`src/rtl/axil_axi_id_tracker_pkg.sv`:
```
// Shared constants and helpers for the AXI4 -> AXI-Lite ID tracker.
// Covers occupancy/pointer width derivation and the FIFO depth legality rule.
package axi_id_tracker_pkg;

    localparam int MIN_FIFO_DEPTH     = 2;
    localparam int MAX_FIFO_DEPTH     = 64;
    localparam int DEFAULT_FIFO_DEPTH = 4;

    // Pointers carry one extra wrap bit above the slot index.
    function automatic int cnt_width(input int depth);
        return $clog2(depth) + 1;
    endfunction

    // Index of the wrap bit inside a pointer.
    function automatic int ptr_msb(input int depth);
        return cnt_width(depth) - 1;
    endfunction

    // The MSB-wrap full/empty scheme needs a power-of-two depth.
    function automatic bit fifo_depth_legal(input int depth);
        return (depth >= MIN_FIFO_DEPTH) && (depth <= MAX_FIFO_DEPTH) &&
               ((depth & (depth - 1)) == 0);
    endfunction

endpackage

```
`src/rtl/axil_axi_id_tracker_if.sv`:
```
// Bus bundle for the ID tracker: AXI4 master side (s_axi_*) and
// AXI-Lite slave side (m_axil_*). The tracker uses the slave modport;
// whatever drives the master and the Lite slave uses the master modport.
interface axil_axi_id_tracker_if #(
    parameter int AXI_ID_WIDTH = 8
);
    logic [AXI_ID_WIDTH-1:0] s_axi_awid;
    logic                    s_axi_awvalid;
    logic                    s_axi_awready;
    logic                    m_axil_awvalid;
    logic                    m_axil_awready;

    logic [AXI_ID_WIDTH-1:0] s_axi_arid;
    logic                    s_axi_arvalid;
    logic                    s_axi_arready;
    logic                    m_axil_arvalid;
    logic                    m_axil_arready;

    logic                    m_axil_bvalid;
    logic                    m_axil_bready;
    logic                    s_axi_bvalid;
    logic                    s_axi_bready;
    logic [AXI_ID_WIDTH-1:0] s_axi_bid;

    logic                    m_axil_rvalid;
    logic                    m_axil_rready;
    logic                    s_axi_rvalid;
    logic                    s_axi_rready;
    logic [AXI_ID_WIDTH-1:0] s_axi_rid;
    logic                    s_axi_rlast;

    modport slave (
        input  s_axi_awid, s_axi_awvalid, m_axil_awready,
        input  s_axi_arid, s_axi_arvalid, m_axil_arready,
        input  m_axil_bvalid, s_axi_bready,
        input  m_axil_rvalid, s_axi_rready,
        output s_axi_awready, m_axil_awvalid,
        output s_axi_arready, m_axil_arvalid,
        output m_axil_bready, s_axi_bvalid, s_axi_bid,
        output m_axil_rready, s_axi_rvalid, s_axi_rid, s_axi_rlast
    );

    modport master (
        output s_axi_awid, s_axi_awvalid, m_axil_awready,
        output s_axi_arid, s_axi_arvalid, m_axil_arready,
        output m_axil_bvalid, s_axi_bready,
        output m_axil_rvalid, s_axi_rready,
        input  s_axi_awready, m_axil_awvalid,
        input  s_axi_arready, m_axil_arvalid,
        input  m_axil_bready, s_axi_bvalid, s_axi_bid,
        input  m_axil_rready, s_axi_rvalid, s_axi_rid, s_axi_rlast
    );
endinterface

```
`src/rtl/axil_axi_id_tracker_fifo.sv`:
```
// Register FIFO holding outstanding transaction IDs.
// Pointers are one bit wider than the slot index; the extra MSB tracks wrap.
// Head reads as zero while empty; storage is not reset.
module axi_id_fifo
    import axi_id_tracker_pkg::*;
#(
    parameter  int WIDTH     = 8,
    parameter  int DEPTH     = DEFAULT_FIFO_DEPTH,
    localparam int CNT_WIDTH = cnt_width(DEPTH),
    localparam int PTR_MSB   = ptr_msb(DEPTH)
) (
    input  logic                 clk,
    input  logic                 rst,
    input  logic                 push,
    input  logic [WIDTH-1:0]     push_data,
    input  logic                 pop,
    output logic [WIDTH-1:0]     head,
    output logic                 full,
    output logic                 empty,
    output logic [CNT_WIDTH-1:0] count
);

    if (!fifo_depth_legal(DEPTH)) begin : g_depth_check
        $error("axi_id_fifo: DEPTH must be a power of two in 2..64");
    end

    logic [WIDTH-1:0]     mem [DEPTH];
    logic [CNT_WIDTH-1:0] wr_ptr;
    logic [CNT_WIDTH-1:0] rd_ptr;
    logic [PTR_MSB-1:0]   wr_idx;
    logic [PTR_MSB-1:0]   rd_idx;

    assign wr_idx = wr_ptr[PTR_MSB-1:0];
    assign rd_idx = rd_ptr[PTR_MSB-1:0];

    assign empty = (wr_ptr == rd_ptr);
    assign full  = (wr_ptr[PTR_MSB] != rd_ptr[PTR_MSB]) && (wr_idx == rd_idx);
    assign count = wr_ptr - rd_ptr;
    assign head  = empty ? '0 : mem[rd_idx];

    // Capture the pushed ID into its slot; contents need no reset.
    always_ff @(posedge clk) begin
        if (push) begin
            mem[wr_idx] <= push_data;
        end
    end

    // Advance write/read pointers on push/pop.
    always_ff @(posedge clk or negedge rst) begin
        if (!rst) begin
            wr_ptr <= '0;
            rd_ptr <= '0;
        end else begin
            if (push) begin
                wr_ptr <= wr_ptr + 1'b1;
            end
            if (pop) begin
                rd_ptr <= rd_ptr + 1'b1;
            end
        end
    end

endmodule

```
`src/rtl/axil_axi_id_tracker.sv`:
```
// AXI4 -> AXI-Lite ID adapter. Remembers AWID/ARID per outstanding
// transaction in two independent FIFOs and returns them on B/R in order.
// Address acceptance stalls while a FIFO is full; responses stall while
// the matching FIFO is empty (no bypass of a same-cycle push).
// Optional: define AXIL_AXI_ID_TRACKER_ERR_EN to build sticky orphan-response
// detection; otherwise err_b_orphan/err_r_orphan are tied low.
module axil_axi_id_tracker
    import axi_id_tracker_pkg::*;
#(
    parameter  int AXI_ID_WIDTH = 8,
    parameter  int FIFO_DEPTH   = DEFAULT_FIFO_DEPTH,
    localparam int CNT_WIDTH    = cnt_width(FIFO_DEPTH)
) (
    input  logic                      clk,
    input  logic                      rst,
    axil_axi_id_tracker_if.slave      bus,
    output logic [CNT_WIDTH-1:0]      aw_outstanding,
    output logic [CNT_WIDTH-1:0]      ar_outstanding,
    output logic                      err_b_orphan,
    output logic                      err_r_orphan
);

    logic aw_full;
    logic aw_empty;
    logic ar_full;
    logic ar_empty;
    logic aw_push;
    logic b_pop;
    logic ar_push;
    logic r_pop;

    // Write address / response gating.
    assign bus.s_axi_awready  = bus.m_axil_awready & ~aw_full;
    assign bus.m_axil_awvalid = bus.s_axi_awvalid  & ~aw_full;
    assign bus.m_axil_bready  = bus.s_axi_bready   & ~aw_empty;
    assign bus.s_axi_bvalid   = bus.m_axil_bvalid  & ~aw_empty;

    // Read address / response gating; AXI-Lite reads are always single-beat.
    assign bus.s_axi_arready  = bus.m_axil_arready & ~ar_full;
    assign bus.m_axil_arvalid = bus.s_axi_arvalid  & ~ar_full;
    assign bus.m_axil_rready  = bus.s_axi_rready   & ~ar_empty;
    assign bus.s_axi_rvalid   = bus.m_axil_rvalid  & ~ar_empty;
    assign bus.s_axi_rlast    = bus.s_axi_rvalid;

    assign aw_push = bus.s_axi_awvalid & bus.s_axi_awready;
    assign b_pop   = bus.s_axi_bvalid  & bus.s_axi_bready;
    assign ar_push = bus.s_axi_arvalid & bus.s_axi_arready;
    assign r_pop   = bus.s_axi_rvalid  & bus.s_axi_rready;

    axi_id_fifo #(
        .WIDTH (AXI_ID_WIDTH),
        .DEPTH (FIFO_DEPTH)
    ) u_aw_fifo (
        .clk       (clk),
        .rst       (rst),
        .push      (aw_push),
        .push_data (bus.s_axi_awid),
        .pop       (b_pop),
        .head      (bus.s_axi_bid),
        .full      (aw_full),
        .empty     (aw_empty),
        .count     (aw_outstanding)
    );

    axi_id_fifo #(
        .WIDTH (AXI_ID_WIDTH),
        .DEPTH (FIFO_DEPTH)
    ) u_ar_fifo (
        .clk       (clk),
        .rst       (rst),
        .push      (ar_push),
        .push_data (bus.s_axi_arid),
        .pop       (r_pop),
        .head      (bus.s_axi_rid),
        .full      (ar_full),
        .empty     (ar_empty),
        .count     (ar_outstanding)
    );

`ifdef AXIL_AXI_ID_TRACKER_ERR_EN
    // A response against an empty FIFO for one cycle is the normal
    // no-bypass stall; only a second consecutive cycle counts as orphan.
    logic b_orphan_now;
    logic r_orphan_now;
    logic b_orphan_prev;
    logic r_orphan_prev;

    assign b_orphan_now = bus.m_axil_bvalid & aw_empty;
    assign r_orphan_now = bus.m_axil_rvalid & ar_empty;

    // Remember last cycle's orphan condition and latch sticky error flags.
    always_ff @(posedge clk or negedge rst) begin
        if (!rst) begin
            b_orphan_prev <= 1'b0;
            r_orphan_prev <= 1'b0;
            err_b_orphan  <= 1'b0;
            err_r_orphan  <= 1'b0;
        end else begin
            b_orphan_prev <= b_orphan_now;
            r_orphan_prev <= r_orphan_now;
            if (b_orphan_now && b_orphan_prev) begin
                err_b_orphan <= 1'b1;
            end
            if (r_orphan_now && r_orphan_prev) begin
                err_r_orphan <= 1'b1;
            end
        end
    end
`else
    assign err_b_orphan = 1'b0;
    assign err_r_orphan = 1'b0;
`endif

endmodule
```
`src/flat_wrapper.sv`:
```
// flat-port wrapper written by rule: the top's interface ports become plain ports
module axil_axi_id_tracker_flat import axi_id_tracker_pkg::*;
#(
    parameter  int AXI_ID_WIDTH = 8,
    parameter  int FIFO_DEPTH   = DEFAULT_FIFO_DEPTH,
    localparam int CNT_WIDTH    = cnt_width(FIFO_DEPTH)
)
  (clk, rst, aw_outstanding, ar_outstanding, err_b_orphan, err_r_orphan, bus_s_axi_awid, bus_s_axi_awvalid, bus_m_axil_awready, bus_s_axi_arid, bus_s_axi_arvalid, bus_m_axil_arready, bus_m_axil_bvalid, bus_s_axi_bready, bus_m_axil_rvalid, bus_s_axi_rready, bus_s_axi_awready, bus_m_axil_awvalid, bus_s_axi_arready, bus_m_axil_arvalid, bus_m_axil_bready, bus_s_axi_bvalid, bus_s_axi_bid, bus_m_axil_rready, bus_s_axi_rvalid, bus_s_axi_rid, bus_s_axi_rlast);
  axil_axi_id_tracker_if #(.AXI_ID_WIDTH(AXI_ID_WIDTH)) bus_i ();
  input  logic clk;
  input  logic rst;
  output logic [CNT_WIDTH-1:0] aw_outstanding;
  output logic [CNT_WIDTH-1:0] ar_outstanding;
  output logic err_b_orphan;
  output logic err_r_orphan;
  input wire logic [$bits(bus_i.s_axi_awid)-1:0] bus_s_axi_awid;
  input wire logic [$bits(bus_i.s_axi_awvalid)-1:0] bus_s_axi_awvalid;
  input wire logic [$bits(bus_i.m_axil_awready)-1:0] bus_m_axil_awready;
  input wire logic [$bits(bus_i.s_axi_arid)-1:0] bus_s_axi_arid;
  input wire logic [$bits(bus_i.s_axi_arvalid)-1:0] bus_s_axi_arvalid;
  input wire logic [$bits(bus_i.m_axil_arready)-1:0] bus_m_axil_arready;
  input wire logic [$bits(bus_i.m_axil_bvalid)-1:0] bus_m_axil_bvalid;
  input wire logic [$bits(bus_i.s_axi_bready)-1:0] bus_s_axi_bready;
  input wire logic [$bits(bus_i.m_axil_rvalid)-1:0] bus_m_axil_rvalid;
  input wire logic [$bits(bus_i.s_axi_rready)-1:0] bus_s_axi_rready;
  output wire logic [$bits(bus_i.s_axi_awready)-1:0] bus_s_axi_awready;
  output wire logic [$bits(bus_i.m_axil_awvalid)-1:0] bus_m_axil_awvalid;
  output wire logic [$bits(bus_i.s_axi_arready)-1:0] bus_s_axi_arready;
  output wire logic [$bits(bus_i.m_axil_arvalid)-1:0] bus_m_axil_arvalid;
  output wire logic [$bits(bus_i.m_axil_bready)-1:0] bus_m_axil_bready;
  output wire logic [$bits(bus_i.s_axi_bvalid)-1:0] bus_s_axi_bvalid;
  output wire logic [$bits(bus_i.s_axi_bid)-1:0] bus_s_axi_bid;
  output wire logic [$bits(bus_i.m_axil_rready)-1:0] bus_m_axil_rready;
  output wire logic [$bits(bus_i.s_axi_rvalid)-1:0] bus_s_axi_rvalid;
  output wire logic [$bits(bus_i.s_axi_rid)-1:0] bus_s_axi_rid;
  output wire logic [$bits(bus_i.s_axi_rlast)-1:0] bus_s_axi_rlast;
  assign bus_i.s_axi_awid = bus_s_axi_awid;
  assign bus_i.s_axi_awvalid = bus_s_axi_awvalid;
  assign bus_i.m_axil_awready = bus_m_axil_awready;
  assign bus_i.s_axi_arid = bus_s_axi_arid;
  assign bus_i.s_axi_arvalid = bus_s_axi_arvalid;
  assign bus_i.m_axil_arready = bus_m_axil_arready;
  assign bus_i.m_axil_bvalid = bus_m_axil_bvalid;
  assign bus_i.s_axi_bready = bus_s_axi_bready;
  assign bus_i.m_axil_rvalid = bus_m_axil_rvalid;
  assign bus_i.s_axi_rready = bus_s_axi_rready;
  assign bus_s_axi_awready = bus_i.s_axi_awready;
  assign bus_m_axil_awvalid = bus_i.m_axil_awvalid;
  assign bus_s_axi_arready = bus_i.s_axi_arready;
  assign bus_m_axil_arvalid = bus_i.m_axil_arvalid;
  assign bus_m_axil_bready = bus_i.m_axil_bready;
  assign bus_s_axi_bvalid = bus_i.s_axi_bvalid;
  assign bus_s_axi_bid = bus_i.s_axi_bid;
  assign bus_m_axil_rready = bus_i.m_axil_rready;
  assign bus_s_axi_rvalid = bus_i.s_axi_rvalid;
  assign bus_s_axi_rid = bus_i.s_axi_rid;
  assign bus_s_axi_rlast = bus_i.s_axi_rlast;
  axil_axi_id_tracker #(.AXI_ID_WIDTH(AXI_ID_WIDTH), .FIFO_DEPTH(FIFO_DEPTH)) u_core (.clk(clk), .rst(rst), .bus(bus_i), .aw_outstanding(aw_outstanding), .ar_outstanding(ar_outstanding), .err_b_orphan(err_b_orphan), .err_r_orphan(err_r_orphan));
endmodule
```
`config.mk`:
```
export PLATFORM = asap7
export DESIGN_NAME = axil_axi_id_tracker_flat
export DESIGN_NICKNAME = d
export VERILOG_FILES = /design/src/rtl/axil_axi_id_tracker_pkg.sv /design/src/rtl/axil_axi_id_tracker_if.sv /design/src/rtl/axil_axi_id_tracker_fifo.sv /design/src/rtl/axil_axi_id_tracker.sv /design/src/flat_wrapper.sv
export SDC_FILE = /design/constraint.sdc
export NUM_CORES = 1
export LEC_CHECK = 0
export ABC_AREA = 1
export BUFFER_PORTS_ARGS = -buffer_cell BUFx2_ASAP7_75t_R
export CAP_MARGIN = 10
export CORE_MARGIN = 2.5
export CORE_UTILIZATION = 58
export CORNER = TC
export CTS_BUF_LIST = BUFx16f_ASAP7_75t_R
export DETAILED_ROUTE_END_ITERATION = 10
export PLACE_DENSITY = 0.8
export SLEW_MARGIN = 20
export SYNTH_ARGS = -nofsm -noshare
export SYNTH_HDL_FRONTEND = slang
export SYNTH_SLANG_ARGS = --single-unit
```
`constraint.sdc`:
```
# times in ps, capacitances in fF
create_clock -name clk -period 390 [get_ports clk]
set_input_delay 39 -clock clk [delete_from_list [all_inputs] [get_ports clk]]
set_output_delay 39 -clock clk [all_outputs]
set_load 2 [all_outputs]
```
`asap7_excerpts/config.mk`:
```
# From asap7/config.mk (excerpt)
# A value set with ?= is a default, which the design's own settings replace.
export DONT_USE_CELLS          = *x1p*_ASAP7* *xp*_ASAP7*
export DONT_USE_CELLS          += SDF* ICG*
export PLACE_DENSITY ?= 0.60
export MIN_ROUTING_LAYER       ?= M2
export MIN_CLK_ROUTING_LAYER   ?= M4
export MAX_ROUTING_LAYER       ?= M7
```
`asap7_excerpts/tech.lef`:
```
# From asap7/lef/asap7_tech_1x_201209.lef (excerpt)
LAYER M2
  TYPE ROUTING ;
  DIRECTION HORIZONTAL ;
  WIDTH 0.018 ;
  PITCH 0.045 0.036 ;
END M2
LAYER M3
  TYPE ROUTING ;
  DIRECTION VERTICAL ;
  PITCH 0.036 ;
  WIDTH 0.018 ;
END M3
LAYER M4
  TYPE ROUTING ;
  DIRECTION HORIZONTAL ;
  PITCH 0.048 ;
  WIDTH 0.024 ;
END M4
LAYER M5
  TYPE ROUTING ;
  DIRECTION VERTICAL ;
  PITCH 0.048 ;
  WIDTH 0.024 ;
END M5
LAYER M6
  TYPE ROUTING ;
  DIRECTION HORIZONTAL ;
  PITCH 0.064 ;
  WIDTH 0.032 ;
END M6
LAYER M7
  TYPE ROUTING ;
  DIRECTION VERTICAL ;
  PITCH 0.064 ;
  WIDTH 0.032 ;
  TYPE ROUTING ;
  DIRECTION VERTICAL ;
END M7
# From asap7/lef/asap7sc7p5t_28_R_1x_220121a.lef (excerpt)
SITE asap7sc7p5t
  CLASS CORE ;
  SIZE 0.054 BY 0.270 ;
END asap7sc7p5t
```
`asap7_excerpts/setRC.tcl`:
```
# From asap7/setRC.tcl (excerpt)
# kohm/um and fF/um, for estimates until the routed wires are extracted.
set_layer_rc -layer M2 -resistance 4.62311E-02 -capacitance 1.84542E-01
set_layer_rc -layer M3 -resistance 3.63251E-02 -capacitance 1.53955E-01
set_layer_rc -layer M4 -resistance 2.03083E-02 -capacitance 1.89434E-01
set_layer_rc -layer M5 -resistance 1.93005E-02 -capacitance 1.71593E-01
set_layer_rc -layer M6 -resistance 1.18619E-02 -capacitance 1.76146E-01
set_layer_rc -layer M7 -resistance 1.25311E-02 -capacitance 1.47030E-01
set_wire_rc -signal -resistance 3.23151E-02 -capacitance 1.73323E-01
set_wire_rc -clock -resistance 5.13971E-02 -capacitance 1.44549E-01
```
`asap7_excerpts/cells.lib`:
```
/* Parts of the Liberty data used for synthesis and timing (excerpt, values as in the source).
   Cells: for some kinds of gate, the type with the most instances after synthesis of the first run.
   It also covers part of the worst setup path after layout of the first run. Delay tables are given
   for some arcs of that path. The other tables are samples, cut to their first index points. Units
   and nominal conditions, the same in each file, are given once. Other cells, attributes and tables
   are omitted. */
/* asap7/lib/NLDM/asap7sc7p5t_INVBUF_RVT_TT_nldm_220122.lib.gz */
library (asap7sc7p5t_INVBUF_RVT_TT_nldm_211120) {
  delay_model : table_lookup;
  capacitive_load_unit (1,ff);
  leakage_power_unit : "1pW";
  time_unit : "1ps";
  voltage_unit : "1V";
  nom_temperature : 25;
  nom_voltage : 0.7;
  operating_conditions (PVT_0P7V_25C) {
    process : 1;
    temperature : 25;
    voltage : 0.7;
  }
  lu_table_template (delay_template_7x7_x1) {
    variable_1 : input_net_transition;
    variable_2 : total_output_net_capacitance;
  }
  cell (BUFx2_ASAP7_75t_R) {
    area : 0.0729;
    leakage_power () {
      value : 136.426;
    }
    pin (Y) {
      direction : output;
      function : "A";
      timing () {
        related_pin : "A";
        timing_sense : positive_unate;
        timing_type : combinational;
        cell_rise (delay_template_7x7_x1) {
          index_1 ("5, 10, 20, 40, 80, 160, 320");
          index_2 ("1.44, 2.88, 5.76, 11.52, 23.04, 46.08, 92.16");
          values ( \
            "17.1391, 20.4947, 26.5415, 38.1179, 60.9729, 106.576, 197.685", \
            "18.9382, 22.2233, 28.3809, 39.8884, 62.7182, 108.327, 199.436", \
            "22.2077, 25.515, 31.5351, 43.0399, 65.9169, 111.526, 202.637", \
            "27.6291, 31.04, 37.1229, 48.6769, 71.4952, 117.088, 208.215", \
            "34.9755, 38.488, 44.615, 56.2311, 79.1033, 124.755, 215.846", \
            "44.65, 48.4698, 54.6971, 66.3408, 89.2373, 135.164, 226.117", \
            "56.8816, 61.3067, 67.9985, 79.7046, 102.412, 148.057, 239.265" \
          );
        }
      }
    }
    pin (A) {
      direction : input;
      capacitance : 0.534279;
    }
  }
  cell (INVx1_ASAP7_75t_R) {
    area : 0.04374;
    leakage_power () {
      value : 51.1588;
    }
    pin (Y) {
      direction : output;
      function : "!A";
    }
    pin (A) {
      direction : input;
      capacitance : 0.619928;
    }
  }
}
/* asap7/lib/NLDM/asap7sc7p5t_OA_RVT_TT_nldm_211120.lib.gz */
library (asap7sc7p5t_OA_RVT_TT_nldm_211120) {
  power_lut_template (power_template_7x7_x1) {
    variable_1 : input_transition_time;
    variable_2 : total_output_net_capacitance;
  }
  cell (OAI21x1_ASAP7_75t_R) {
    area : 0.11664;
    leakage_power () {
      value : 140.085;
    }
    pin (Y) {
      direction : output;
      function : "(!A1 * !A2) + (!B)";
      internal_power () {
        related_pin : "B";
        when : "(!A1 * A2)";
        rise_power (power_template_7x7_x1) {
          index_1 ("5, 10, 20");
          index_2 ("0.72, 1.44");
          values ( \
            "0.340016, 0.343668", \
            "0.330112, 0.336726", \
            "0.325808, 0.327741" \
          );
        }
      }
    }
    pin (A1) {
      direction : input;
      capacitance : 1.1124;
    }
    pin (A2) {
      direction : input;
      capacitance : 0.952497;
    }
    pin (B) {
      direction : input;
      capacitance : 1.25069;
    }
  }
}
/* asap7/lib/NLDM/asap7sc7p5t_SEQ_RVT_TT_nldm_220123.lib */
library (asap7sc7p5t_SEQ_RVT_TT_nldm_220123) {
  lu_table_template (delay_template_7x7) {
    variable_1 : input_net_transition;
    variable_2 : total_output_net_capacitance;
  }
  power_lut_template (passive_power_template_7x1) {
    variable_1 : input_transition_time;
  }
  cell (DFFASRHQNx1_ASAP7_75t_R) {
    area : 0.37908;
    pin (QN) {
      direction : output;
      function : "IQN";
      timing () {
        related_pin : "CLK";
        timing_sense : non_unate;
        timing_type : rising_edge;
        cell_fall (delay_template_7x7) {
          index_1 ("5, 10, 20, 40, 80, 160, 320");
          index_2 ("0.72, 1.44, 2.88, 5.76, 11.52, 23.04, 46.08");
          values ( \
            "52.3163, 58.133, 67.2161, 80.6453, 102.26, 141.037, 216.121", \
            "54.0278, 59.8579, 68.9454, 82.3745, 103.994, 142.767, 217.848", \
            "57.3852, 63.2169, 72.3062, 85.7377, 107.359, 146.133, 221.215", \
            "63.0432, 68.8819, 77.9739, 91.4094, 113.046, 151.79, 226.828", \
            "71.2421, 77.1001, 86.1947, 99.6339, 121.274, 160.028, 235.072", \
            "82.509, 88.3227, 97.4044, 110.844, 132.466, 171.227, 246.26", \
            "97.6352, 103.419, 112.47, 125.896, 147.549, 186.348, 261.403" \
          );
        }
      }
    }
    pin (CLK) {
      direction : input;
      capacitance : 0.462899;
    }
    pin (D) {
      direction : input;
      capacitance : 0.561679;
    }
    pin (RESETN) {
      direction : input;
      capacitance : 0.73979;
    }
    pin (SETN) {
      direction : input;
      capacitance : 1.07945;
    }
    ff (IQN,IQNN) {
      clear : "!SETN";
      clocked_on : "CLK";
      next_state : "!D";
      preset : "!RESETN";
    }
  }
  cell (DFFHQNx1_ASAP7_75t_R) {
    area : 0.2916;
    leakage_power () {
      value : 229.737;
    }
    pin (QN) {
      direction : output;
      function : "IQN";
    }
    pin (CLK) {
      direction : input;
      capacitance : 0.474736;
      internal_power () {
        when : "(!D * !QN)";
        fall_power (passive_power_template_7x1) {
          index_1 ("5, 10");
          values ( \
            "0.573837, 0.570405" \
          );
        }
      }
    }
    pin (D) {
      direction : input;
      capacitance : 0.558822;
    }
    ff (IQN,IQNN) {
      clocked_on : "CLK";
      next_state : "!D";
    }
  }
}
/* asap7/lib/NLDM/asap7sc7p5t_SIMPLE_RVT_TT_nldm_211120.lib.gz */
library (asap7sc7p5t_SIMPLE_RVT_TT_nldm_211120) {
  lu_table_template (delay_template_7x7_x1) {
    variable_1 : input_net_transition;
    variable_2 : total_output_net_capacitance;
  }
  cell (NAND2x1_ASAP7_75t_R) {
    area : 0.08748;
    leakage_power () {
      value : 91.2355;
    }
    pin (Y) {
      direction : output;
      function : "(!A) + (!B)";
      timing () {
        related_pin : "B";
        timing_sense : negative_unate;
        timing_type : combinational;
        cell_fall (delay_template_7x7_x1) {
          index_1 ("5, 10, 20, 40, 80, 160, 320");
          index_2 ("0.72, 1.44, 2.88, 5.76, 11.52, 23.04, 46.08");
          values ( \
            "6.5223, 8.65977, 12.8212, 21.0656, 37.5115, 70.413, 136.198", \
            "8.14373, 10.2745, 14.4145, 22.6994, 39.1016, 72.107, 137.834", \
            "10.2158, 13.1088, 17.7457, 25.9856, 42.3784, 75.3163, 141.036", \
            "12.9037, 16.8992, 23.1671, 32.7547, 49.335, 82.1571, 147.899", \
            "15.9811, 21.3879, 30.0204, 43.0511, 62.8081, 95.4389, 161.352", \
            "19.2702, 26.6206, 38.4652, 56.308, 82.4591, 122.475, 188.335", \
            "21.6028, 31.7518, 47.6553, 72.2157, 108.6, 161.703, 241.635" \
          );
        }
      }
    }
    pin (A) {
      direction : input;
      capacitance : 0.990183;
    }
    pin (B) {
      direction : input;
      capacitance : 0.990331;
    }
  }
}
```
* Yosys cells after proc, flatten, opt, wreduce, memory -nomap -nowiden
Memories as Yosys holds them, arrays and structs flattened. Cells that the tools add are included.
Word-level totals: output and inout port bits 33, memories kept 2, input bits 26, word-level logic and storage cells 42, register bits 12, RAM bits 64
Operators by class: bitwise gates (word level) 16, multiplexer cells 6, add/subtract/negate cells 6, equality and inequality tests 6, reductions and logical operators 2
Memory list:
- u_core.u_ar_fifo.mem | words 4, bits a word 8, read ports 1, clocked after memory_dff 0, write ports 1, line axil_axi_id_tracker_fifo.sv:27 | logic [WIDTH-1:0] mem [DEPTH];
- u_core.u_aw_fifo.mem | words 4, bits a word 8, read ports 1, clocked after memory_dff 0, write ports 1, line axil_axi_id_tracker_fifo.sv:27
Operators with widths (number):
- 8-bit two-way mux | 2
- 3-bit by 1-bit adder with 3-bit output (second input constant) | 4
- 1-bit AND | 12
- 3-bit equality test | 2
- 3-bit subtractor | 2
- 2-bit equality test | 2
- 1-bit two-way mux | 4
- 1-bit inverter | 4
- 1-bit logical AND | 2
- 1-bit inequality test | 2

* Logic depth before layout (Yosys ltp)
Gate-level depths: netlist of the first run.
word-level depth 7, mapped depth 8, depth with buffers taken out 7

* By module
From an unflattened synthesis of the first run, not the netlist that was laid out.
Unflattened totals: cells, all modules 480, area total of the unflattened synthesis 61.761 um^2
By module, submodules not included:
- axi_id_fifo | cells an instance 228, instances 2, area an instance 29.845 um^2, seq. area each 11.606 um^2
- axil_axi_id_tracker | cells an instance 24, instances 1, area an instance 2.070 um^2, seq. area each 0.000 um^2

* Worst setup path after synthesis of the first run
OpenSTA, ideal clock, no wires.
path kind reg2out, from register u_core.u_ar_fifo.rd_ptr[1], to output port bus_s_axi_rvalid, stages on the path, launching flop included 7, buffers on the path 1, data required time 351.0 ps, setup slack 95.5 ps, arrival 255.5 ps, cell sequence DFFASRHQNx1 > XOR2x2 > NOR2x2 > NAND2x1 > NAND2x1 > INVx1 > BUFx2
On the way: longest elaborated chain between the ends 3
RTL lines:
- start, declared | line axil_axi_id_tracker_fifo.sv:29 | logic [CNT_WIDTH-1:0] rd_ptr;
- start signal, assigned | line axil_axi_id_tracker_fifo.sv:58 | rd_ptr <= rd_ptr + 1'b1;
- 3-bit equality test | line axil_axi_id_tracker_fifo.sv:36 | assign empty = (wr_ptr == rd_ptr);
- 1-bit inverter | line axil_axi_id_tracker.sv:42 | assign bus.s_axi_rvalid = bus.m_axil_rvalid & ~ar_empty;
- 1-bit AND | line axil_axi_id_tracker.sv:42
- end, declared | line flat_wrapper.sv:34 | output wire logic [$bits(bus_i.s_axi_rvalid)-1:0] bus_s_axi_rvalid;
No other way between the ends.

* Worst setup path in the final report of the first run
from register u_core.u_ar_fifo.wr_ptr[0], to output port bus_s_axi_rlast
On the way: longest elaborated chain between the ends 3
RTL lines:
- start, declared | line axil_axi_id_tracker_fifo.sv:28 | logic [CNT_WIDTH-1:0] wr_ptr;
- start signal, assigned | line axil_axi_id_tracker_fifo.sv:55 | wr_ptr <= wr_ptr + 1'b1;
- 3-bit equality test | line axil_axi_id_tracker_fifo.sv:36
- 1-bit inverter | line axil_axi_id_tracker.sv:42
- 1-bit AND | line axil_axi_id_tracker.sv:42
- end, declared | line flat_wrapper.sv:36 | output wire logic [$bits(bus_i.s_axi_rlast)-1:0] bus_s_axi_rlast;
No other way between the ends.

* Cells and area after synthesis of the first run, for the excerpt's cell types
Instances and area:
- INVx1 | number 92, total area 4.024 um^2
- NAND2x1 | number 84, total area 7.348 um^2
- OAI21x1 | number 74, total area 8.631 um^2
- DFFHQNx1 | number 64, total area 18.662 um^2
- BUFx2 | number 33, total area 2.406 um^2
- DFFASRHQNx1 | number 12, total area 4.549 um^2
- other types (16) | number 194, total area 25.632 um^2
- all cells | number 553, total area 71.252 um^2

* Cell delays on the worst setup path of the routed design of the first run
Loads are pin plus wire capacitance. Wire resistance can move a delay away from a plain table lookup.
Launch: path kind reg2out, clock arrival at the launching flip-flop 47.1 ps
Arc by arc:
- DFFASRHQNx1 | arc CLK to QN, transitions rise to fall, input wire delay 0.0 ps, input transition 10.8 ps, load 7.90 fF, cell delay 90.2 ps
- XOR2x2 | arc B to Y, transitions fall to rise, input wire delay 0.9 ps, input transition 73.3 ps, load 2.64 fF, cell delay 53.7 ps
- NOR2x2 | arc A to Y, transitions rise to fall, input wire delay 0.2 ps, input transition 19.2 ps, load 2.15 fF, cell delay 14.6 ps
- NAND2x1 | arc B to Y, transitions fall to rise, input wire delay 0.2 ps, input transition 14.7 ps, load 7.58 fF, cell delay 39.1 ps
- NAND2x1 | arc B to Y, transitions rise to fall, input wire delay 0.6 ps, input transition 76.4 ps, load 3.90 fF, cell delay 33.8 ps
- INVx1 | arc A to Y, transitions fall to rise, input wire delay 0.2 ps, input transition 43.2 ps, load 1.18 fF, cell delay 19.4 ps
- BUFx2 | arc A to Y, transitions rise to rise, input wire delay 0.1 ps, input transition 21.8 ps, load 2.32 fF, cell delay 24.6 ps
At the end point: arrival 325.2 ps, data required time 351.0 ps, setup slack 25.8 ps

==> impl_metrics.env, run 1 <==
export IMPL_timing_worst_setup_path_type="flop to output pin"
export IMPL_cts_max_level=3
export IMPL_netlist_area_um2=71.25
export IMPL_irDropWorstVdd_mv=12.12
export IMPL_post_drt_antenna_nets=0
export IMPL_min_period_over_period_pct=93.38
export IMPL_synth_area_top_cells="DFFHQNx1_ASAP7_75t_R 26%, NAND3x1_ASAP7_75t_R 14%, OAI21x1_ASAP7_75t_R 12%"
export IMPL_largest_net_degree_at_the_start_of_global_routing=35
export IMPL_via_count_of_the_first_global_routing_pass=4287
export IMPL_setup_viol=0
export IMPL_timing_critical_path_buf_inv=2
export IMPL_synth_top_cell_area_share_pct=26.19
export IMPL_power_per_cell_area_nw_per_um2=22850
export IMPL_report_final_hold_viol_count=0
export IMPL_placed_cells_incl_taps=674
export IMPL_drtIter0Drc=72
export IMPL_layout_drive_gt1_share_pct=28.20
export IMPL_drt_wl_total_um=1359
export IMPL_finalWorstPathRequiredPeriod_ps=364.2
export IMPL_gp_congestion=0.5644
export IMPL_synth_avg_cell_area_um2=0.1288
export IMPL_wl_per_cell_um=1.970
export IMPL_outcome="finished, final reports clean"
export IMPL_coreArea_um2=119.0
export IMPL_cts_hold_fix_buffers=1
export IMPL_cellLeakagePower_nw=58.39
export IMPL_rows=40
export IMPL_setup_worst_path_start_class="flop"
export IMPL_viasPerCell=6.900
export IMPL_cts_repair_resized=0
export IMPL_postPlaceCellArea_um2=76.14
export IMPL_synth_yosys_warnings=1
export IMPL_clock_path_buffers=2
export IMPL_endpoint_kind="output pin"
export IMPL_net_count_final=634
export IMPL_track_usage_pct=6.352
export IMPL_antenna_diode_count=0
export IMPL_first_pass_grt_wire_length_um=2182
export IMPL_grt_overflow=0
export IMPL_numPortBuffers=56
export IMPL_setup_tns_ps=0
export IMPL_max_stage_delay_ps=90
export IMPL_path_delay_family="flip-flops"
export IMPL_yosysTopAreaCell="DFFHQNx1_ASAP7_75t_R"
export IMPL_drc=0
export IMPL_dieArea_um2=258.7
export IMPL_reg2reg_slack_ps=76
export IMPL_achievable_frequency_ghz=2.746
export IMPL_worstSkewPairLatency_ps=47
export IMPL_cts_reportedPaths_clkPinSlew_ps=11
export IMPL_critical_path_top_cell_by_count="NAND2x1_ASAP7_75t_R"
export IMPL_worst_path_max_fanout=10
export IMPL_slew_limit_headroom_pct=62.25
export IMPL_numCtsBuffers=9
export IMPL_cp_arrival_ps=325
export IMPL_hpwl_um=1049
export IMPL_ys_seq_elements=76
export IMPL_finalClockSkew_ps=3.735
export IMPL_floorplan_initialDensity_pct=59.89
export IMPL_setup_repair_bufs_after_cts=0
export IMPL_cts_tree="built"
export IMPL_max_slew_worst_pin_slew_ps=120.8
export IMPL_stdcell_count=690
export IMPL_fillers=643
export IMPL_synth_sequential_area_ratio_pct=32.58
export IMPL_final_area_um2=79.72
export IMPL_die_h_um=16.08
export IMPL_synth_cell_type_count=22
export IMPL_grt_setup_unrepaired="false"
export IMPL_netlist_instances=553
export IMPL_timing_max_transition_violations_final=0
export IMPL_ordered_cell_list_for_the_critical_path="XOR2x2 -> NOR2x2 -> NAND2x1 -> NAND2x1 -> INVx1 -> BUFx2"
export IMPL_area_growth_syn_to_layout_pct=11.89
export IMPL_horiz_die_dim_um=16.08
export IMPL_worstHoldPathType="primary input to async pin"
export IMPL_cap_violations=0
export IMPL_slowest_library_cell_on_the_worst_path="DFFASRHQNx1_ASAP7_75t_R"
export IMPL_clock_tree_root_cell="BUFx16f_ASAP7_75t_R"
export IMPL_design_power_total_mw=1.822
export IMPL_vias=4761
export IMPL_ios=59
export IMPL_crit_required_ps=351
export IMPL_drt_pass1_iter_count=3
export IMPL_cts_num_sinks=76
## synthesized netlist by cell type
library cell,n
AND2x2_ASAP7_75t_R,4
AO22x1_ASAP7_75t_R,16
AOI21x1_ASAP7_75t_R,2
BUFx2_ASAP7_75t_R,33
BUFx3_ASAP7_75t_R,2
BUFx6f_ASAP7_75t_R,8
DFFASRHQNx1_ASAP7_75t_R,12
DFFHQNx1_ASAP7_75t_R,64
FAx1_ASAP7_75t_R,2
INVx1_ASAP7_75t_R,92
INVx2_ASAP7_75t_R,2
NAND2x1_ASAP7_75t_R,84
NAND2x2_ASAP7_75t_R,2
NAND3x1_ASAP7_75t_R,64
NOR2x1_ASAP7_75t_R,14
NOR2x2_ASAP7_75t_R,4
OA21x2_ASAP7_75t_R,50
OAI21x1_ASAP7_75t_R,74
TIEHIx1_ASAP7_75t_R,1
TIELOx1_ASAP7_75t_R,1
XNOR2x2_ASAP7_75t_R,10
XOR2x2_ASAP7_75t_R,12
## layer usage
| metal | global-route usage [%] | routed length [µm] | part of all wire [%] |
|---|---|---|---|
| M2 | 15.32 | 561 | 41 |
| M3 | 11.82 | 627 | 46 |
| M4 | 2.258 | 138 | 10 |
| M5 | 1.476 | 31 | 2.3 |
| M6 | 0 | 0 | 0 |
| M7 | 0 | 0 | 0 |
## through the flow
| stage | utilization, % | setup slack (ps) | hold WS, ps |
|---|---|---|---|
| 3_3_place_gp | 64.00 | 82.53 | 44.83 |
| 2_1_floorplan | - | 95.52 | 17.84 |
| 4_1_cts | 67.01 | 22.48 | 10.59 |
| 5_1_grt | 67.01 | 8.750 | 11.40 |
| 6_report | 67.01 | 25.83 | 10.65 |
| 3_5_place_dp | 64.00 | 75.60 | 44.87 |
## placed cells by master (no fill, tap or decap), types with 14 or more instances in the layout
cell	netlist	final
AO22x1_ASAP7_75t_R	16	16
BUFx2_ASAP7_75t_R	33	57
DFFHQNx1_ASAP7_75t_R	64	64
INVx1_ASAP7_75t_R	92	92
NAND2x1_ASAP7_75t_R	84	84
NAND3x1_ASAP7_75t_R	64	64
NOR2x1_ASAP7_75t_R	14	14
OA21x2_ASAP7_75t_R	50	50
OAI21x1_ASAP7_75t_R	74	74
## final cells by class
type                    count  area, µm²  area share [%]
clock buffers              10      3.208           4.023
clock inverters             5     0.3062          0.3841
inverters                  94      4.141           5.194
multi-input cells         338      40.07           50.26
flip-flops and latches     76      23.21           29.11
well taps                  80      2.333           2.926
tie cells                  14     0.6124          0.7681
repair buffers             73      5.847           7.334
## power by group
group / switching (mW) / leakage, nW / internal (mW) / total, mW
Sequential: 0.0593 / 16.7 / 0.437 / 0.496
Combinational: 0.600 / 36.3 / 0.448 / 1.05
Clock: 0.0995 / 5.40 / 0.179 / 0.278
Total: 0.759 / 58.4 / 1.06 / 1.82
## registers in the layout, summed over array words and instances, names as in the netlist
name,cells
u_core.u_ar_fifo.wr_ptr,3
u_core.u_aw_fifo.wr_ptr,3
u_core.u_aw_fifo.mem,32
u_core.u_ar_fifo.rd_ptr,3
u_core.u_aw_fifo.rd_ptr,3
u_core.u_ar_fifo.mem,32
## kinds of logic after synthesis
kind of cell | count (synthesis) | synth area share (%)
AO/OA/AOI/OAI | 142 | 22.55
XOR/XNOR | 22 | 4.952
adder cells (fa/ha/maj) | 2 | 0.5729
buffers and inverters | 137 | 11.07
flip-flops | 76 | 32.58
other | 2 | 0.1228
AND/OR/NAND/NOR | 172 | 28.16
## worst paths after layout
path / from / end / cells past startpoint
max: u_core.u_ar_fifo.wr_ptr[0] / bus_s_axi_rlast / 6
min: rst / u_core.u_ar_fifo.rd_ptr[1] / 2
max reg2reg: u_core.u_aw_fifo.wr_ptr[0] / u_core.u_aw_fifo.rd_ptr[2] / 7
min reg2reg: u_core.u_aw_fifo.mem[2][4] / u_core.u_aw_fifo.mem[2][4] / 3
max in group asynchronous: rst / u_core.u_aw_fifo.rd_ptr[1] / 2
min in group clk: bus_s_axi_awid[5] / u_core.u_aw_fifo.mem[0][5] / 3
No activity file was read; power rests on OpenSTA's default activity.
==> inputs of run 2 (changes only) <==
ABC_AREA = not set   (was 1)
PLACE_DENSITY = 0.82   (was 0.8)
SYNTH_HIERARCHICAL = 1   (was not set)
SYNTH_MINIMUM_KEEP_SIZE = 0   (was not set)
==> impl_metrics.env, run 2 <==
export IMPL_outcome="finished, final reports clean"
export IMPL_layout_cells_most_common_list="64 x DFFHQNx1_ASAP7_75t_R, 60 x INVx1_ASAP7_75t_R, 57 x BUFx2_ASAP7_75t_R, 50 x OA21x2_ASAP7_75t_R, 36 x NAND2x1_ASAP7_75t_R"
export IMPL_worst_path_max_fanout=16
export IMPL_reg2reg_slack_ps=44
export IMPL_clock_path_buffers=2
export IMPL_endpoint_kind="flop"
export IMPL_ios=59
export IMPL_report_final_hold_viol_count=0
export IMPL_synth_most_common_cell="DFFHQNx1_ASAP7_75t_R"
export IMPL_cellLeakagePower_nw=50.62
export IMPL_ys_top_cells_by_count="64 x DFFHQNx1_ASAP7_75t_R, 58 x INVx1_ASAP7_75t_R, 50 x OA21x2_ASAP7_75t_R"
export IMPL_timing_hold_ws_ps=12.98
export IMPL_dieArea_um2=221.1
export IMPL_area_growth_syn_to_layout_pct=13.44
export IMPL_drt_wl_total_um=1119
export IMPL_worstHoldPathType="primary input to async pin"
export IMPL_vias=3977
export IMPL_rows=35
export IMPL_min_period_over_period_pct=88.74
export IMPL_hpwl_um=817.3
export IMPL_stdcell_count=573
export IMPL_slew_limit_headroom_pct=56.67
export IMPL_timing_max_transition_violations_final=0
export IMPL_horiz_die_dim_um=14.87
export IMPL_largest_net_degree_at_the_start_of_global_routing=35
export IMPL_finalWorstPathRequiredPeriod_ps=346.1
export IMPL_die_h_um=14.87
export IMPL_wl_per_cell_um=1.953
export IMPL_setup_repair_bufs_after_cts=0
export IMPL_cts_tree="built"
export IMPL_power_per_cell_area_nw_per_um2=25760
export IMPL_irDropWorstVdd_mv=12.13
export IMPL_cts_reportedPaths_clkPinSlew_ps=11
export IMPL_synth_top_cell_area_share_pct=33.02
export IMPL_antenna_diode_count=0
export IMPL_gp_congestion=0.5358
export IMPL_drtIter0Drc=115
export IMPL_via_count_of_the_first_global_routing_pass=3673
export IMPL_cts_max_level=3
export IMPL_grt_setup_unrepaired="false"
export IMPL_mostFrequentLayoutCell="DFFHQNx1_ASAP7_75t_R"
export IMPL_drt_pass1_iter_count=4
export IMPL_top_regs="u_core/u_ar_fifo/mem: 32 flops, u_core/u_aw_fifo/mem: 32 flops"
export IMPL_layout_drive_gt1_share_pct=39.96
export IMPL_yosys_most_used_dff="DFFHQNx1_ASAP7_75t_R"
export IMPL_ys_seq_elements=76
export IMPL_placed_cells_incl_taps=556
export IMPL_yosysTopAreaCell="DFFHQNx1_ASAP7_75t_R"
export IMPL_synth_area_top_cells="DFFHQNx1_ASAP7_75t_R 33%, OA21x2_ASAP7_75t_R 9.0%, DFFASRHQNx1_ASAP7_75t_R 8.0%"
export IMPL_synth_cell_type_count=26
export IMPL_timing_rr_start="u_core/u_aw_fifo/rd_ptr[0]"
export IMPL_setup_worst_path_start_class="flop"
export IMPL_coreArea_um2=92.87
export IMPL_ys_async_sr_fraction_pct=15.79
export IMPL_setup_tns_ps=0
export IMPL_cap_violations=0
export IMPL_final_core_util_pct=69.03
export IMPL_synth_yosys_warnings=35
export IMPL_numPortBuffers=56
export IMPL_setup_viol=0
export IMPL_cp_arrival_ps=386
export IMPL_worstRegToRegCells=8
export IMPL_netlist_instances=442
export IMPL_grt_overflow=0
export IMPL_viasPerCell=6.941
export IMPL_clock_tree_root_cell="BUFx16f_ASAP7_75t_R"
export IMPL_achievable_frequency_ghz=2.889
export IMPL_timing_critical_path_from="u_core/u_aw_fifo/rd_ptr[0]"
export IMPL_cts_num_sinks=76
export IMPL_post_drt_antenna_nets=0
export IMPL_synth_sequential_area_ratio_pct=41.07
export IMPL_floorplan_initialDensity_pct=60.85
export IMPL_track_usage_pct=6.064
export IMPL_max_slew_worst_pin_slew_ps=138.7
export IMPL_synth_avg_cell_area_um2=0.1279
export IMPL_r2r_end="u_core/u_aw_fifo/mem[0][6]"
export IMPL_crit_required_ps=430
export IMPL_net_count_final=526
export IMPL_drc=0
export IMPL_first_pass_grt_wire_length_um=1786
export IMPL_finalClockSkew_ps=2.699
export IMPL_worstSkewPairLatency_ps=46
export IMPL_timing_worst_setup_path_type="flop to flop"
export IMPL_netlist_area_um2=56.51
export IMPL_numCtsBuffers=9
## run 2: cell count changes after synthesis, moves of 8 or more
cell | before | now
AND4x1_ASAP7_75t_R | 0 | 16
NAND3x1_ASAP7_75t_R | 64 | 0
NOR2x1_ASAP7_75t_R | 14 | 22
AO22x1_ASAP7_75t_R | 16 | 0
AO21x1_ASAP7_75t_R | 0 | 32
OAI21x1_ASAP7_75t_R | 74 | 0
INVx1_ASAP7_75t_R | 92 | 58
BUFx2_ASAP7_75t_R | 33 | 13
NAND2x1_ASAP7_75t_R | 84 | 36
OR3x1_ASAP7_75t_R | 0 | 20
OR4x1_ASAP7_75t_R | 0 | 16
OA211x2_ASAP7_75t_R | 0 | 32
## run 2: per-stage QoR
step                setup slack (ps)  power, mW  area (µm²)
floorplan                      64.09      1.252       56.99
global placement               57.38      1.392       60.71
detailed placement             49.15      1.401       60.71
CTS                            39.43      1.662       64.11
global route                   31.18      1.716       64.11
finish                         43.91      1.651       64.11
## run 2: cells by family after synthesis
family | after synthesis | share of synthesized area [%]
buffers and inverters | 97 | 10.86
AOI/OAI and AO/OA | 116 | 21.00
adders and majority gates | 2 | 0.7224
DFF | 76 | 41.07
and+or+nand+nor | 132 | 21.57
xor gates and xnor gates | 16 | 4.541
other | 3 | 0.2322
## run 2: layer usage
layer  up-vias  wire [µm]  part of all wire [%]  track usage, %
M7           -          0                     0               0
M1        1565          -                     -               -
M6           3          0                     0               0
M2        2094        434                    39           13.93
M3         271        528                    47           11.64
M5           3         41                   3.7           2.064
M4          41        114                    10           1.801
## run 2: worst max-delay path by stage
stage	endpoint	slack [ps]	depth (start not counted)
final	u_core/u_aw_fifo/mem[0][6]	44	8
after global routing	u_core/u_ar_fifo/mem[0][7]	31	8
after detailed placement	u_core/u_aw_fifo/mem[0][1]	49	8
after floorplan	u_core/u_ar_fifo/mem[2][0]	64	9
after CTS	aw_outstanding[2]	39	6
after global placement	u_core/u_aw_fifo/mem[0][4]	57	7
## run 2: power by group
group	internal [mW]	leakage, nW	switching [mW]	total (mW)
clock network	0.163	5.01	0.0978	0.261
registers	0.449	16.9	0.0660	0.515
logic	0.447	28.8	0.429	0.876
total	1.06	50.6	0.592	1.65
## run 2: cell type report
class,instances,area (µm²)
fillers,489,28.77
clock buffers,9,2.887
tie cells,14,0.6124
multi-input cells,266,27.03
clock inverters,7,0.4374
flip-flops and latches,76,23.21
repair buffers,65,4.855
well taps,70,2.041
inverters,66,3.033
## run 2: repair_timing
action / CTS / global route
hold buffers: 1 / 0
endpoints found under the hold margin: 12 / 0
resized for setup: 0 / 0
## run 2: critical path, stage by stage, from the launching register on
cell and delay (ps):
DFFASRHQNx1_ASAP7_75t_R 62, XOR2x2_ASAP7_75t_R 43, NOR2x1_ASAP7_75t_R 12, AND2x2_ASAP7_75t_R 21, INVx2_ASAP7_75t_R 9, AND3x2_ASAP7_75t_R 49, AND3x1_ASAP7_75t_R 87, NOR2x1_ASAP7_75t_R 26
AO21x1_ASAP7_75t_R 27
==> inputs of run 3 (changes only) <==
PLACE_DENSITY = not set   (was 0.82)
PLACE_DENSITY_LB_ADDON = 0.15   (was not set)
==> impl_metrics.env, run 3 (synthesis results as in run 2) <==
export IMPL_min_period_over_period_pct=89.70
export IMPL_r2r_end="u_core/u_aw_fifo/mem[0][7]"
export IMPL_irDropWorstVdd_mv=9.636
export IMPL_outcome="finished, final reports clean"
export IMPL_placed_cells_incl_taps=556
export IMPL_timing_critical_path_buf_inv=1
export IMPL_power_per_cell_area_nw_per_um2=25870
export IMPL_dieArea_um2=221.1
export IMPL_critical_path_top_cell_by_count="NOR2x1_ASAP7_75t_R"
export IMPL_top_regs="u_core/u_ar_fifo/mem: 32 flops, u_core/u_aw_fifo/mem: 32 flops"
export IMPL_timing_rr_start="u_core/u_aw_fifo/wr_ptr[1]"
export IMPL_report_final_hold_viol_count=0
export IMPL_grt_use_m4_pct=2.063
export IMPL_layout_cells_most_common_list="64 x DFFHQNx1_ASAP7_75t_R, 59 x INVx1_ASAP7_75t_R, 57 x BUFx2_ASAP7_75t_R, 50 x OA21x2_ASAP7_75t_R, 36 x NAND2x1_ASAP7_75t_R"
export IMPL_antenna_diode_count=0
export IMPL_drc=0
export IMPL_max_slew_worst_pin_slew_ps=145.8
export IMPL_cts_num_sinks=76
export IMPL_path_delay_family="simple AND/OR/NAND/NOR gates"
export IMPL_finalWorstPathRequiredPeriod_ps=349.8
export IMPL_horiz_die_dim_um=14.87
export IMPL_clock_tree_root_cell="BUFx16f_ASAP7_75t_R"
export IMPL_vias=3905
export IMPL_cts_max_level=3
export IMPL_gp_congestion=0.5424
export IMPL_cellLeakagePower_nw=51.01
export IMPL_max_stage_delay_ps=90
export IMPL_rows=35
export IMPL_worst_slack_ps=40.17
export IMPL_timing_critical_path_from="u_core/u_aw_fifo/wr_ptr[1]"
export IMPL_track_usage_pct=6.073
export IMPL_cap_violations=0
export IMPL_achievable_frequency_ghz=2.859
export IMPL_ordered_cell_list_for_the_critical_path="XOR2x2 -> NOR2x1 -> AND2x2 -> INVx2 -> AND3x2 -> AND3x1 -> NOR2x1 -> AO21x1"
export IMPL_grt_overflow=0
export IMPL_first_pass_grt_wire_length_um=1782
export IMPL_pre_cts_ws_ps=44.61
export IMPL_drt_wl_total_um=1111
export IMPL_cts_reportedPaths_clkPinSlew_ps=10
export IMPL_finalClockSkew_ps=2.613
export IMPL_slew_limit_headroom_pct=54.45
export IMPL_reg2reg_slack_ps=40
export IMPL_worstHoldPathType="primary input to async pin"
export IMPL_grt_setup_unrepaired="false"
export IMPL_crit_cells=8
export IMPL_timing_worst_setup_path_type="flop to flop"
export IMPL_post_drt_antenna_nets=0
export IMPL_endpoint_kind="flop"
export IMPL_clock_path_buffers=2
export IMPL_cp_arrival_ps=389
export IMPL_mostFrequentLayoutCell="DFFHQNx1_ASAP7_75t_R"
export IMPL_floorplan_initialDensity_pct=60.85
export IMPL_numCtsBuffers=9
export IMPL_setup_worst_path_start_class="flop"
export IMPL_ios=59
export IMPL_hpwl_um=823.4
export IMPL_timing_max_transition_violations_final=0
export IMPL_layout_drive_gt1_share_pct=40.16
export IMPL_final_core_util_pct=69.26
export IMPL_coreArea_um2=92.87
export IMPL_area_growth_syn_to_layout_pct=13.83
export IMPL_gr_layer_usage_m3_pct=10.79
export IMPL_slowest_library_cell_on_the_worst_path="AND3x1_ASAP7_75t_R"
export IMPL_setup_viol=0
export IMPL_drtIter0Drc=70
export IMPL_net_count_final=526
export IMPL_worstSkewPairLatency_ps=45
export IMPL_die_h_um=14.87
export IMPL_drt_pass1_iter_count=3
export IMPL_setup_tns_ps=0
export IMPL_cts_tree="built"
export IMPL_largest_net_degree_at_the_start_of_global_routing=35
export IMPL_worstRegToRegCells=8
export IMPL_worst_path_max_fanout=16
export IMPL_timing_hold_ws_ps=12.69
export IMPL_m2_layer_usage_reported_by_global_route_pct=14.58
export IMPL_grt_busiest_layer="M2"
export IMPL_via_count_of_the_first_global_routing_pass=3571
export IMPL_setup_repair_bufs_after_cts=0
export IMPL_wl_per_cell_um=1.939
export IMPL_viasPerCell=6.815
export IMPL_numPortBuffers=56
export IMPL_crit_required_ps=429
export IMPL_stdcell_count=573
run 3: final cells by class:
class / count / area, µm²
multi-input cells: 266 / 27.03
well taps: 70 / 2.041
repair buffers: 65 / 4.855
clock buffers: 10 / 3.208
fillers: 510 / 28.55
inverters: 66 / 3.033
clock inverters: 6 / 0.3353
flip-flops and latches: 76 / 23.21
tie cells: 14 / 0.6124
run 3: worst max path at each step:
stage,slack [ps],endpoint
floorplan,64,u_core/u_ar_fifo/mem[2][0]
global route,26,u_core/u_aw_fifo/mem[0][6]
CTS,41,u_core/u_aw_fifo/mem[0][4]
global placement,55,u_core/u_aw_fifo/mem[0][3]
detailed placement,45,u_core/u_aw_fifo/mem[0][4]
finish,40,u_core/u_aw_fifo/mem[0][7]
run 3: report_power, final:
group          internal [mW]  switching (mW)
clock                  0.179          0.0971
sequential             0.449          0.0664
combinational          0.447           0.426
run 3: repair_timing:
action	4_1_cts	5_1_grt
hold buffers	1	0
resized for setup	0	0
endpoints found under the hold margin	12	0
run 3: through the flow:
stage / area, µm² / power (mW)
after global routing: 64.33 / 1.728
final: 64.33 / 1.664
after global placement: 60.71 / 1.391
after floorplan: 56.99 / 1.252
after CTS: 64.33 / 1.676
after detailed placement: 60.71 / 1.401
run 3: metal layers:
layer / part of all wire, % / wire (µm)
M2: 42 / 465
M6: 0 / 0
M3: 44 / 490
M5: 4.0 / 44
M7: 0 / 0
M4: 9.9 / 110
